## src/rtl/clk_div_bank.sv

```systemverilog
// clk_div_bank -- multi-channel clock-enable / divider bank.
//
// Every channel counts system clock edges against its own runtime-programmable
// divisor.  It produces a registered square wave (clk_out) and a registered
// one-cycle pulse (tick) once per period.  A channel runs either free or as a
// one-shot that stops after its first period and raises a sticky done flag.
//
// Divisor writes go to a per-channel pending register.  The pending value is
// copied into the active divisor only at a safe point, so the running period
// always completes with the old divisor.  The safe points are:
//   - the edge where the channel wraps,
//   - any edge where the channel is not running,
//   - a sync_clr.
//
// Handshake: div_wr is a single-cycle strobe with no back-pressure.  Every
// write is answered one cycle later by exactly one pulse: div_ack if the write
// was accepted, or div_err if it was rejected.  No pulse is issued for a write
// that arrives in a reset cycle.
//
// Ports
//   clk       in   1       system clock, rising edge
//   rst       in   1       synchronous reset, active-low
//   en        in   NUM_CH  per-channel run enable (dropping it re-arms the channel)
//   oneshot   in   NUM_CH  per-channel mode: 0 free-run, 1 one-shot
//   sync_clr  in   1       phase-align all channels and apply pending divisors
//   div_wr    in   1       divisor write strobe
//   div_ch    in   CH_W    write target channel
//   div_val   in   CNT_W   new divisor (accepted when >= 2)
//   div_ack   out  1       write accepted (one cycle after div_wr)
//   div_err   out  1       write rejected (one cycle after div_wr)
//   clk_out   out  NUM_CH  square wave: high floor(div/2) cycles, low ceil(div/2) cycles
//   tick      out  NUM_CH  one-cycle pulse per period
//   done      out  NUM_CH  sticky one-shot completion flag
module clk_div_bank #(
    parameter int NUM_CH      = 4,
    parameter int CNT_W       = 24,
    parameter int DEFAULT_DIV = 50000,
    localparam int CH_W       = (NUM_CH > 1) ? $clog2(NUM_CH) : 1
) (
    input  logic              clk,
    input  logic              rst,
    input  logic [NUM_CH-1:0] en,
    input  logic [NUM_CH-1:0] oneshot,
    input  logic              sync_clr,
    input  logic              div_wr,
    input  logic [CH_W-1:0]   div_ch,
    input  logic [CNT_W-1:0]  div_val,
    output logic              div_ack,
    output logic              div_err,
    output logic [NUM_CH-1:0] clk_out,
    output logic [NUM_CH-1:0] tick,
    output logic [NUM_CH-1:0] done
);

    logic [CNT_W-1:0]  cnt_q     [NUM_CH];
    logic [CNT_W-1:0]  cnt_d     [NUM_CH];
    logic [CNT_W-1:0]  div_act_q [NUM_CH];
    logic [CNT_W-1:0]  div_act_d [NUM_CH];
    logic [CNT_W-1:0]  pend_q    [NUM_CH];
    logic [CNT_W-1:0]  pend_d    [NUM_CH];
    logic [CNT_W-1:0]  cnt_nxt   [NUM_CH];
    logic [NUM_CH-1:0] pend_v_q, pend_v_d;
    logic [NUM_CH-1:0] clk_out_q, clk_out_d;
    logic [NUM_CH-1:0] tick_q, tick_d;
    logic [NUM_CH-1:0] done_q, done_d;
    logic [NUM_CH-1:0] running, wrap, apply;
    logic              div_ack_q, div_ack_d;
    logic              div_err_q, div_err_d;
    logic              wr_ok;

    // Write validation: the channel index may be out of range when NUM_CH
    // is not a power of two.
    always_comb begin
        wr_ok     = div_wr && (div_val >= CNT_W'(2))
                    && ({1'b0, div_ch} < (CH_W+1)'(NUM_CH));
        div_ack_d = wr_ok;
        div_err_d = div_wr && !wr_ok;
    end

    // Per-channel status.  A one-shot channel that is done counts as
    // stopped even while its enable is still high.
    always_comb begin
        for (int i = 0; i < NUM_CH; i++) begin
            running[i] = en[i] && !(oneshot[i] && done_q[i]);
            wrap[i]    = (cnt_q[i] == div_act_q[i] - CNT_W'(1));
            cnt_nxt[i] = wrap[i] ? '0 : cnt_q[i] + CNT_W'(1);
            apply[i]   = pend_v_q[i] && (sync_clr || !running[i] || wrap[i]);
        end
    end

    always_comb begin
        for (int i = 0; i < NUM_CH; i++) begin
            cnt_d[i]     = cnt_q[i];
            div_act_d[i] = div_act_q[i];
            pend_d[i]    = pend_q[i];
            pend_v_d[i]  = pend_v_q[i];
            clk_out_d[i] = 1'b0;
            tick_d[i]    = 1'b0;
            done_d[i]    = done_q[i];

            if (sync_clr) begin
                cnt_d[i]  = '0;
                done_d[i] = 1'b0;
            end else if (!en[i]) begin
                cnt_d[i]  = '0;
                done_d[i] = 1'b0;
            end else if (running[i]) begin
                cnt_d[i]     = cnt_nxt[i];
                tick_d[i]    = wrap[i];
                clk_out_d[i] = (cnt_nxt[i] < (div_act_q[i] >> 1));
                if (wrap[i] && oneshot[i]) begin
                    done_d[i] = 1'b1;
                end
            end

            // The old pending value is applied first, so a write landing on
            // an apply edge becomes the next pending value rather than being lost.
            if (apply[i]) begin
                div_act_d[i] = pend_q[i];
                pend_v_d[i]  = 1'b0;
            end
            if (wr_ok && (div_ch == CH_W'(i))) begin
                pend_d[i]   = div_val;
                pend_v_d[i] = 1'b1;
            end
        end
    end

    always_ff @(posedge clk) begin
        if (!rst) begin
            for (int i = 0; i < NUM_CH; i++) begin
                cnt_q[i]     <= '0;
                div_act_q[i] <= CNT_W'(DEFAULT_DIV);
                pend_q[i]    <= '0;
            end
            pend_v_q  <= '0;
            clk_out_q <= '0;
            tick_q    <= '0;
            done_q    <= '0;
            div_ack_q <= 1'b0;
            div_err_q <= 1'b0;
        end else begin
            for (int i = 0; i < NUM_CH; i++) begin
                cnt_q[i]     <= cnt_d[i];
                div_act_q[i] <= div_act_d[i];
                pend_q[i]    <= pend_d[i];
            end
            pend_v_q  <= pend_v_d;
            clk_out_q <= clk_out_d;
            tick_q    <= tick_d;
            done_q    <= done_d;
            div_ack_q <= div_ack_d;
            div_err_q <= div_err_d;
        end
    end

    assign div_ack = div_ack_q;
    assign div_err = div_err_q;
    assign clk_out = clk_out_q;
    assign tick    = tick_q;
    assign done    = done_q;

endmodule
```

## config.mk

```make
export PLATFORM = ihp-sg13g2
export DESIGN_NAME = clk_div_bank
export DESIGN_NICKNAME = d
export VERILOG_FILES = /design/src/rtl/clk_div_bank.sv
export SDC_FILE = /design/constraint.sdc
export NUM_CORES = 1
export LEC_CHECK = 0
export BUFFER_PORTS_ARGS = -buffer_cell sg13g2_buf_2
export CAP_MARGIN = 20
export CORE_ASPECT_RATIO = 0.5
export CORE_MARGIN = 18
export CORE_UTILIZATION = 40
export CTS_BUF_LIST = sg13g2_buf_8 sg13g2_buf_16
export CTS_CLUSTER_SIZE = 7
export DETAILED_ROUTE_END_ITERATION = 10
export GPL_TIMING_DRIVEN = 0
export PLACE_DENSITY = 0.54
export SYNTH_ARGS = -nofsm -noshare
export SYNTH_HDL_FRONTEND = slang
export SYNTH_SLANG_ARGS = --single-unit
```

## constraint.sdc

```tcl
create_clock -name clk -period 2.4 [get_ports clk]
set_input_delay 0.12 -clock clk [delete_from_list [all_inputs] [get_ports clk]]
set_output_delay 0.12 -clock clk [all_outputs]
set_load 0.02 [all_outputs]
```

==> impl_metrics.csv, run 1 <==
group,metric,value,unit
sta,min_period,2.594,ns
global_route,grt_max_degree,9,
global_route,grt_antenna_before_repair,0,
synthesis,synth_largest_type_area_fraction,34.33,%
global_route,grt_pass1_wl,171200,um
cts,cts-root-buf,"buf_16",
routing,routed_wl,112700,um
cts,clk_pin_slew,0.02,ns
routing,postRouteAntennaNets,0,
sta,relSlewSlack,76.94,%
synthesis,synth-seq-cells,306,
cts,cts_inserted_buffers,53,
sta,clock_skew,0.01532,ns
flow_run,drv_cap,0,
sta,setup_violations,72,
routing,drtPass1Iterations,5,
power,ir_worst_vdd,7402,uV
routing,drc,0,
die,dieWidth,503.2,um
layout,drive_gt1_share,15.31,%
cts,htreeDepth,3,
synthesis,ys_top_cells_by_area,"dfrbpq_1 (34%), nand2_1 (7.3%), a21oi_1 (6.6%)",
power,leakage,3627,nW
die,core,107600,um2
synthesis,synth_most_common_cell,"nand2_1",
routing,vias_per_cell,6.092,
worst_setup_path,crit_arrival,2.70,ns
cts,clkSinkCount,306,
sta,worst_slack,-0.1943,ns
synthesis,yosys-top-cells-count,"nand2_1 (439), a21oi_1 (319), dfrbpq_1 (306), o21ai_1 (290), buf_1 (250)",
cts,clock_path_buffers,3,
die,num_rows,61,
placement,numPortBuffers,23,
synthesis,synth.avg_cell_area,13.26,um2
die,die_y,269.6,um
status,outcome,"finished, violations left",
global_route,grt.total_usage,10.53,%
synthesis,ys.flop_type,"dfrbpq_1",
synthesis,yosysUniqueCellTypes,39,
worst_hold_path,hold_class,"in -> reg",
routing,avgRoutedWirePerCell,28.04,um
sta,drv_fanout,0,
layout,multi_input_area,24440,um2
worst_setup_path,critPathLaunchType,"register",
routing,via_count,24480,
synthesis,synth_warnings,1,
sta,tightestPinTransition,0.5782,ns
layout,nNetsFinal,4053,
die,die-area,135700,um2
power,powerDensity,241.2,nW/um2
layout,area_growth,24.17,%
layout,seq_area,15010,um2
global_route,grt_pass1_vias,24650,
die,initial_core_util,40.59,%
synthesis,ys_seq_area_share,34.33,%
routing,drt-initial-drc-count,1302,
sta,rsz0062_at_grt,"yes",
sta,slew_viol_final,0,
sta,period_share,108.1,%
layout,n_fill_cell,6465,
status,violations,"setup timing",
synthesis,syn_area,43660,um2
synthesis,syn_inst,3292,
synthesis,yosysTopAreaCell,"dfrbpq_1",
worst_setup_path,required,2.51,ns
die,ios,52,
layout,antenna_cells,0,
cts,insertion_delay,0.30,ns
worst_setup_path,endpoint_kind,"register",
cts,cts_tree,"built",
sta,hold_viol,0,
worst_setup_path,critPathKind,"reg -> reg",
sta,fmax,385.5,MHz
global_route,grt-ovfl-total,0,
placement,hpwl,86300,um
layout,utilization,50.40,%
power,p_total,0.01307,W
die,tap_cells,0,
worst_setup_path,path_max_fanout,8,
placement,place_congestion,0.4583,
==> repair_timing <==
item	in CTS	in global routing
setup endpoints to repair	203	194
endpoints found under the hold margin	5	0
resized for setup	298	202
setup buffers	54	84
hold buffers	5	0
pin swaps	78	109
==> kinds of logic after synthesis <==
family | after synthesis | synth area share (%)
multiplexers | 57 | 2.414
other | 1 | 0.01662
AO/OA/AOI/OAI | 782 | 17.50
buffers and inverters | 568 | 11.70
flip-flops | 306 | 34.33
XOR/XNOR | 115 | 3.823
AND/OR/NAND/NOR | 1463 | 30.21
==> routing by layer <==
| layer | global-route usage (%) | wire [um] | vias to the layer above |
|---|---|---|---|
| Metal5 | 0 | 74 | - |
| Metal4 | 0.1225 | 2682 | 11 |
| Metal3 | 19.21 | 55810 | 525 |
| Metal2 | 23.09 | 54110 | 11350 |
| Metal1 | - | - | 12600 |
==> path summary, 6_finish.rpt <==
path,to,slack (ns),from,cells after the start
hold reg to reg,div_act_q[1][10],0.29,pend_q[1][10],2
setup / recovery,clk_out[2],-0.19,div_act_q[2][4],21
hold / removal,pend_q[0][0],0.08,div_val[0],3
setup reg to reg,clk_out[2],-0.19,div_act_q[2][4],21
==> cell usage in the layout (no fill, tap or decap), types with 2 or more instances in the layout <==
cell	Yosys	routed
a21o_1	30	30
a21oi_1	319	275
a21oi_2	3	47
a221oi_1	47	47
a22oi_1	93	93
and2_1	88	87
and3_1	18	17
and4_1	27	26
and4_2	1	2
buf_1	250	468
buf_16	4	92
buf_2	119	168
buf_4	57	66
buf_8	25	76
dfrbpq_1	306	294
dfrbpq_2	0	12
dlygate4sd3_1	0	5
inv_1	113	113
mux2_1	56	55
nand2_1	439	361
nand2_2	3	81
nand2b_1	135	135
nand3_1	106	106
nand3b_1	32	32
nand4_1	64	64
nor2_1	229	227
nor2_2	3	5
nor2b_1	48	48
nor3_1	102	94
nor3_2	7	15
nor4_1	63	37
nor4_2	19	45
o21ai_1	290	290
or2_1	18	17
or3_1	38	38
or4_1	22	22
tiehi	1	306
xnor2_1	75	75
xor2_1	40	40
==> stage by stage <==
stage / TNS (ns) / worst slack (ns) / hold slack [ns] / instance area, um2 / std cells
global route: -21.52 / -0.4103 / 0.01916 / 54220 / 4018
global placement: -4.900 / -0.3662 / 0.2821 / 46090 / 3620
finish: -3.962 / -0.1943 / 0.08079 / 54220 / 4018
detailed placement: -139.01 / -1.117 / 0.2819 / 47700 / 3843
floorplan: 0 / 0.2554 / 0.2044 / 45880 / 3597
CTS: -9.020 / -0.2432 / 0.01338 / 52540 / 3954
==> final cells by class <==
cell class | count | area share [%]
multi-input combinational | 2417 | 45.07
clock inverter | 1 | 0.01339
inverter | 113 | 1.134
sequential | 306 | 27.69
tie | 306 | 4.096
clock buffer | 57 | 4.769
buffer | 434 | 8.597
timing repair buffer | 384 | 8.631
==> power breakdown <==
group	internal, W	total (W)	switching (W)
combinational	0.000326	0.000823	0.000497
clock	0.00345	0.00523	0.00177
sequential	0.00699	0.00703	0.0000356
==> critical path: stages (launching register included) <==
cell	delay, ns
dfrbpq_2	0.19
buf_16	0.08
buf_8	0.08
nor4_2	0.21
nand2_2	0.10
buf_8	0.09
o21ai_1	0.09
nand4_1	0.18
buf_1	0.11
buf_1	0.06
buf_1	0.06
buf_1	0.06
buf_1	0.07
buf_1	0.06
buf_1	0.06
and2_1	0.07
or3_1	0.15
buf_4	0.11
a21o_1	0.11
a22oi_1	0.13
o21ai_1	0.09
a221oi_1	0.25
==> state kept, by name, indices dropped and copies added (netlist names) <==
register and flops:
done 4, div_err 1, div_act_q 96, clk_out 4
tick 4, pend_v_q 4, div_ack 1, pend_q 96
cnt_q 96
Power figures use the tool's default switching activity.
==> inputs of run 2 (changes only) <==
--- a/config.mk
+++ b/config.mk
@@ -14,7 +14,7 @@
 export CTS_CLUSTER_SIZE = 7
 export DETAILED_ROUTE_END_ITERATION = 10
 export GPL_TIMING_DRIVEN = 0
-export PLACE_DENSITY = 0.54
+export PLACE_DENSITY_LB_ADDON = 0.1
 export SYNTH_ARGS = -nofsm -noshare
 export SYNTH_HDL_FRONTEND = slang
 export SYNTH_SLANG_ARGS = --single-unit
==> run 2 against run 1 <==
Effect of this change: the run still ends with setup timing unresolved; final cell count is 0.22% higher; non-clock buffer count is 9 higher; die area stayed put; total power is 0.35% higher; critical path type unchanged; highest routed layer unchanged.
==> impl_metrics.csv, run 2 (synthesis gave the netlist of run 1 again) <==
group,metric,value,unit
worst_setup_path,critPathKind,"reg -> reg",
placement,place_ws,-1.088,ns
global_route,grt.total_usage,10.49,%
cts,cts_tree,"built",
worst_hold_path,hold_class,"in -> reg",
placement,place_congestion,0.4575,
die,die-area,135700,um2
die,die_y,269.6,um
worst_setup_path,crit_arrival,2.69,ns
sta,hold_viol,0,
layout,drive_gt1_share,16.86,%
cts,clk_pin_slew,0.02,ns
routing,avgRoutedWirePerCell,28.11,um
global_route,grt_pass1_vias,24600,
power,powerDensity,237.9,nW/um2
routing,drtPass1Iterations,5,
routing,drt-initial-drc-count,1518,
sta,period_share,107.1,%
sta,worst_slack,-0.1715,ns
sta,fmax,388.9,MHz
placement,hpwl,85490,um
die,ios,52,
cts,cts-root-buf,"buf_16",
sta,tightestPinTransition,0.5825,ns
layout,antenna_cells,0,
routing,vias_per_cell,6.018,
cts,cts_inserted_buffers,53,
flow_run,drv_cap,0,
global_route,grt_antenna_before_repair,0,
sta,clock_skew,0.01247,ns
worst_setup_path,path_max_fanout,8,
routing,via_count,24230,
cts,clock_path_buffers,3,
sta,drv_fanout,0,
routing,drc,0,
cts,clkSinkCount,306,
global_route,grt_pass1_wl,170100,um
layout,final_cell_mix,"buf_1 (480), nand2_1 (322), tiehi (306)",
die,core,107600,um2
worst_setup_path,endpoint_kind,"register",
layout,utilization,51.27,%
die,num_rows,61,
worst_setup_path,critPathLaunchType,"register",
sta,whs,0.07076,ns
placement,numPortBuffers,23,
layout,fin_area,55160,um2
die,dieWidth,503.2,um
die,initial_core_util,40.59,%
worst_setup_path,required,2.52,ns
global_route,grt-ovfl-total,0,
power,p_total,0.01312,W
sta,rsz0062_at_grt,"yes",
power,leakage,3590,nW
routing,postRouteAntennaNets,0,
sta,relSlewSlack,76.77,%
sta,slew_viol_final,0,
layout,nNetsFinal,4062,
status,outcome,"finished, violations left",
status,violations,"setup timing",
global_route,grt_max_degree,9,
routing,routed_wl,113200,um
layout,mostFrequentLayoutCell,"buf_1",
layout,reg_top3,"cnt_q: 96 flops, div_act_q: 96 flops, pend_q: 96 flops",
placement,place_area,47700,um2
layout,area_growth,26.32,%
sta,setup_violations,57,
sta,min_period,2.572,ns
die,tap_cells,0,
cts,insertion_delay,0.30,ns
power,ir_worst_vdd,8636,uV
cts,htreeDepth,3,
## run 2: cell types whose count changed in the layout (fill, tap and decap cells not counted), sizes merged
cell	before	now
buf	870	879
## run 2: per-stage QoR
stage	std cells	TNS, ns
after floorplan	3597	0
after global placement	3620	-4.898
after detailed placement	3843	-115.71
after CTS	3974	-0.8242
after global routing	4027	-15.26
final	4027	-2.713
## run 2: repair_timing
item                                   CTS  global route
setup endpoints to repair              203           181
hold buffers                             5             0
endpoints found under the hold margin    5             0
setup buffers                           92            79
resized for setup                      307           302
pin swaps                              110           163
## run 2: final cells by class
class	count	area (um2)
Tie cell	306	2221
Buffer	416	4674
Inverter	113	615.1
Clock inverter	1	7.258
Timing Repair Buffer	411	5354
Sequential cell	306	15030
Multi-Input combinational cell	2417	24680
Fill cell	6425	52420
Clock buffer	57	2586
## run 2: routing by layer
| layer | up-vias | global-route usage (%) | wire length, um |
|---|---|---|---|
| Metal1 | 12620 | - | - |
| Metal2 | 11110 | 22.69 | 53830 |
| Metal3 | 504 | 19.36 | 56270 |
| Metal4 | 6 | 0.1010 | 2937 |
| Metal5 | - | 0.04244 | 147 |
## run 2: critical path, cell delays in order, from the launching register on
cell and delay, ns:
dfrbpq_2 0.18, buf_8 0.08, or4_1 0.22, or4_1 0.22, buf_8 0.12, buf_8 0.07
nor4_2 0.14, nor4_2 0.08, nor4_2 0.14, and4_1 0.20, buf_8 0.09, buf_16 0.07
buf_16 0.07, o21ai_1 0.05, a21o_1 0.12, a221oi_1 0.18, o21ai_1 0.13, a221oi_1 0.23
## run 2: final timing paths
kind,endpoint,start,slack [ns],depth (start not counted)
setup / recovery,clk_out[3],div_act_q[3][6],-0.17,17
hold / removal,pend_q[1][0],div_val[0],0.07,3
setup reg to reg,clk_out[3],div_act_q[3][6],-0.17,17
hold reg to reg,div_act_q[3][17],pend_q[3][17],0.30,2
## run 2: power by group
| group | internal, W | switching (W) | total [W] |
|---|---|---|---|
| clock | 0.00345 | 0.00180 | 0.00526 |
| sequential | 0.00699 | 0.0000372 | 0.00703 |
| combinational | 0.000338 | 0.000498 | 0.000837 |
==> inputs of run 3 (changes only) <==
--- a/config.mk
+++ b/config.mk
@@ -7,6 +7,8 @@
 export LEC_CHECK = 0
 export BUFFER_PORTS_ARGS = -buffer_cell sg13g2_buf_2
 export CAP_MARGIN = 20
+export CELL_PAD_IN_SITES_DETAIL_PLACEMENT = 1
+export CELL_PAD_IN_SITES_GLOBAL_PLACEMENT = 1
 export CORE_ASPECT_RATIO = 0.5
 export CORE_MARGIN = 18
 export CORE_UTILIZATION = 40
==> run 3 against run 2 <==
Effect of this change: the run still ends with setup timing unresolved; utilization increased by 0.87 points; die area did not move; worst hold slack gained 0.021 ns; global-route usage rose by 0.83 points; flip-flop and latch count unchanged; sequential power hardly changed; sequential share of layout area shrank 0.47 points; clock skew up 0.0030 ns; via count grew 3.1%; critical path type unchanged; largest cell class unchanged.
==> impl_metrics.csv, run 3 (synthesis gave the netlist of run 1 again) <==
group,metric,value,unit
layout,drive_gt1_share,18.01,%
worst_setup_path,crit_arrival,2.77,ns
status,outcome,"finished, violations left",
worst_setup_path,crit_chain,"buf_16 -> nor4_2 -> buf_2 -> buf_8 -> nand3_1 -> buf_4 -> buf_8 -> buf_16 -> buf_2 -> o21ai_1 -> nand4_1 -> and4_2 -> buf_8 -> nor2_2 -> nand3b_1 -> and2_1 -> buf_8 -> buf_16 -> buf_16 -> nand2_2 -> nand3_1",
sta,hold_viol,0,
status,violations,"setup timing",
die,ios,52,
cts,clk_pin_slew,0.02,ns
flow_run,drv_cap,0,
worst_setup_path,timing.rr.start,"div_act_q[0][3]",
die,num_rows,61,
sta,setup_violations,102,
worst_setup_path,required,2.55,ns
routing,drt-initial-drc-count,1356,
worst_setup_path,r2r_setup_slack,-0.22,ns
layout,area_growth,28.47,%
placement,place_ws,-1.040,ns
cts,cts-root-buf,"buf_16",
cts,cts_tree,"built",
worst_hold_path,hold_path_end,"pend_q[1][0]",
worst_setup_path,r2r-end,"div_act_q[0][4]",
worst_setup_path,crit_buf_inv,11,
sta,tightestPinTransition,0.5389,ns
layout,reg_top3,"cnt_q: 96 flops, div_act_q: 96 flops, pend_q: 96 flops",
sta,relSlewSlack,78.51,%
routing,via_count,25000,
sta,clock_skew,0.01546,ns
die,die_y,269.6,um
global_route,grt_max_degree,9,
cts,clock_path_buffers,3,
routing,avgRoutedWirePerCell,30.40,um
global_route,grt_pass1_wl,184800,um
placement,place_congestion,0.4716,
placement,dp.cells,3843,
cts,clkSinkCount,306,
routing,routed_wl,123700,um
die,core,107600,um2
worst_setup_path,slowest_stage,"nand3b_1",
layout,nNetsFinal,4104,
cts,insertion_delay,0.29,ns
global_route,grt-ovfl-total,0,
worst_setup_path,critPathLaunchType,"register",
routing,postRouteAntennaNets,0,
die,die-area,135700,um2
placement,numPortBuffers,23,
layout,mostFrequentLayoutCell,"buf_1",
sta,period_share,109.1,%
routing,drc,0,
die,dieWidth,503.2,um
power,ir_worst_vdd,7267,uV
placement,place_area,47700,um2
layout,instances_no_fill,4069,
global_route,grt_antenna_before_repair,0,
worst_setup_path,endpoint_kind,"register",
cts,cts_inserted_buffers,53,
layout,antenna_cells,0,
sta,drv_fanout,0,
sta,slew_viol_final,0,
die,tap_cells,0,
worst_setup_path,rr_worst_depth,21,
sta,rsz0062_at_grt,"yes",
sta,min_period,2.617,ns
worst_hold_path,min_from,"div_val[0]",
power,powerDensity,234.0,nW/um2
placement,hpwl,94060,um
sta,worst_slack,-0.2173,ns
routing,vias_per_cell,6.143,
sta,fmax,382.1,MHz
worst_setup_path,path_max_fanout,8,
worst_hold_path,hold_class,"in -> reg",
die,initial_core_util,40.59,%
global_route,grt_pass1_vias,26410,
routing,drtPass1Iterations,5,
layout,final_cell_mix,"buf_1 (500), nand2_1 (307), tiehi (306)",
worst_hold_path,worst_hold_path.num_cells,3,
worst_setup_path,crit_family,"simple AND/OR/NAND/NOR gates",
cts,htreeDepth,3,
worst_setup_path,critPathMaxStageDelay,0.24,ns
sta,finalSetupTns,-10.73,ns
layout,fin_area,56090,um2
power,leakage,3183,nW
worst_setup_path,critPathKind,"reg -> reg",
global_route,grt.total_usage,11.32,%
[run 3: what timing repair did]
item                                    4_1_cts  5_1_grt
hold endpoints to repair                      5        0
hold buffers                                  5        0
setup buffers                                87      117
pin swaps                                   110      198
endpoints found under the setup margin      205      193
resized for setup                           384      304
[run 3: through the flow]
| step | total power (W) | util, % | hold WS [ns] |
|---|---|---|---|
| after floorplan | 0.007568 | - | 0.2044 |
| after global placement | 0.007751 | 42.84 | 0.2858 |
| after detailed placement | 0.007810 | 44.34 | 0.2884 |
| after CTS | 0.01309 | 49.54 | 0.01185 |
| after global routing | 0.01348 | 52.14 | 0.02653 |
| final | 0.01313 | 52.14 | 0.09197 |
[run 3: worst max-delay path by stage]
stage / startpoint / to / slack, ns / depth (start not counted)
finish: div_act_q[0][3] / div_act_q[0][4] / -0.22 / 21
global route: div_act_q[0][3] / div_act_q[0][4] / -0.37 / 21
CTS: cnt_q[3][2] / clk_out[3] / -0.21 / 20
detailed placement: div_act_q[3][1] / clk_out[3] / -1.04 / 20
global placement: div_act_q[3][1] / div_act_q[3][15] / -0.32 / 18
floorplan: div_act_q[3][0] / clk_out[3] / 0.26 / 16
[run 3: final cells by class]
cell class                 instances  area [um2]
buffer                           425        4834
clock buffer                      57        2586
clock inverter                     1       7.258
fill                            7567       51490
inverter                         113       615.1
multi-input combinational       2417       24880
sequential                       306       15010
tie                              306        2221
timing repair buffer             444        5939
[run 3: layer usage]
layer   GRT usage, %  up-vias  routed length (um)
Metal4       0.09796        8                2754
Metal5      0.004993        -                  53
Metal1             -    12720                   -
Metal3         20.33      428               59150
Metal2         25.26    11850               61740
[run 3: report_power, final]
group / switching [W] / total [W] / internal [W]
sequential: 0.0000375 / 0.00703 / 0.00699
clock: 0.00177 / 0.00522 / 0.00345
combinational: 0.000527 / 0.000878 / 0.000351
total: 0.00233 / 0.0131 / 0.0108
[run 3: worst min-delay path: cells and delay by family]
| family | cells | cell delay (ns) |
|---|---|---|
| AND/OR/NAND/NOR | 1 | 0.05 |
| AO/OA/AOI/OAI | 1 | 0.05 |
| buffers and inverters | 1 | 0.11 |
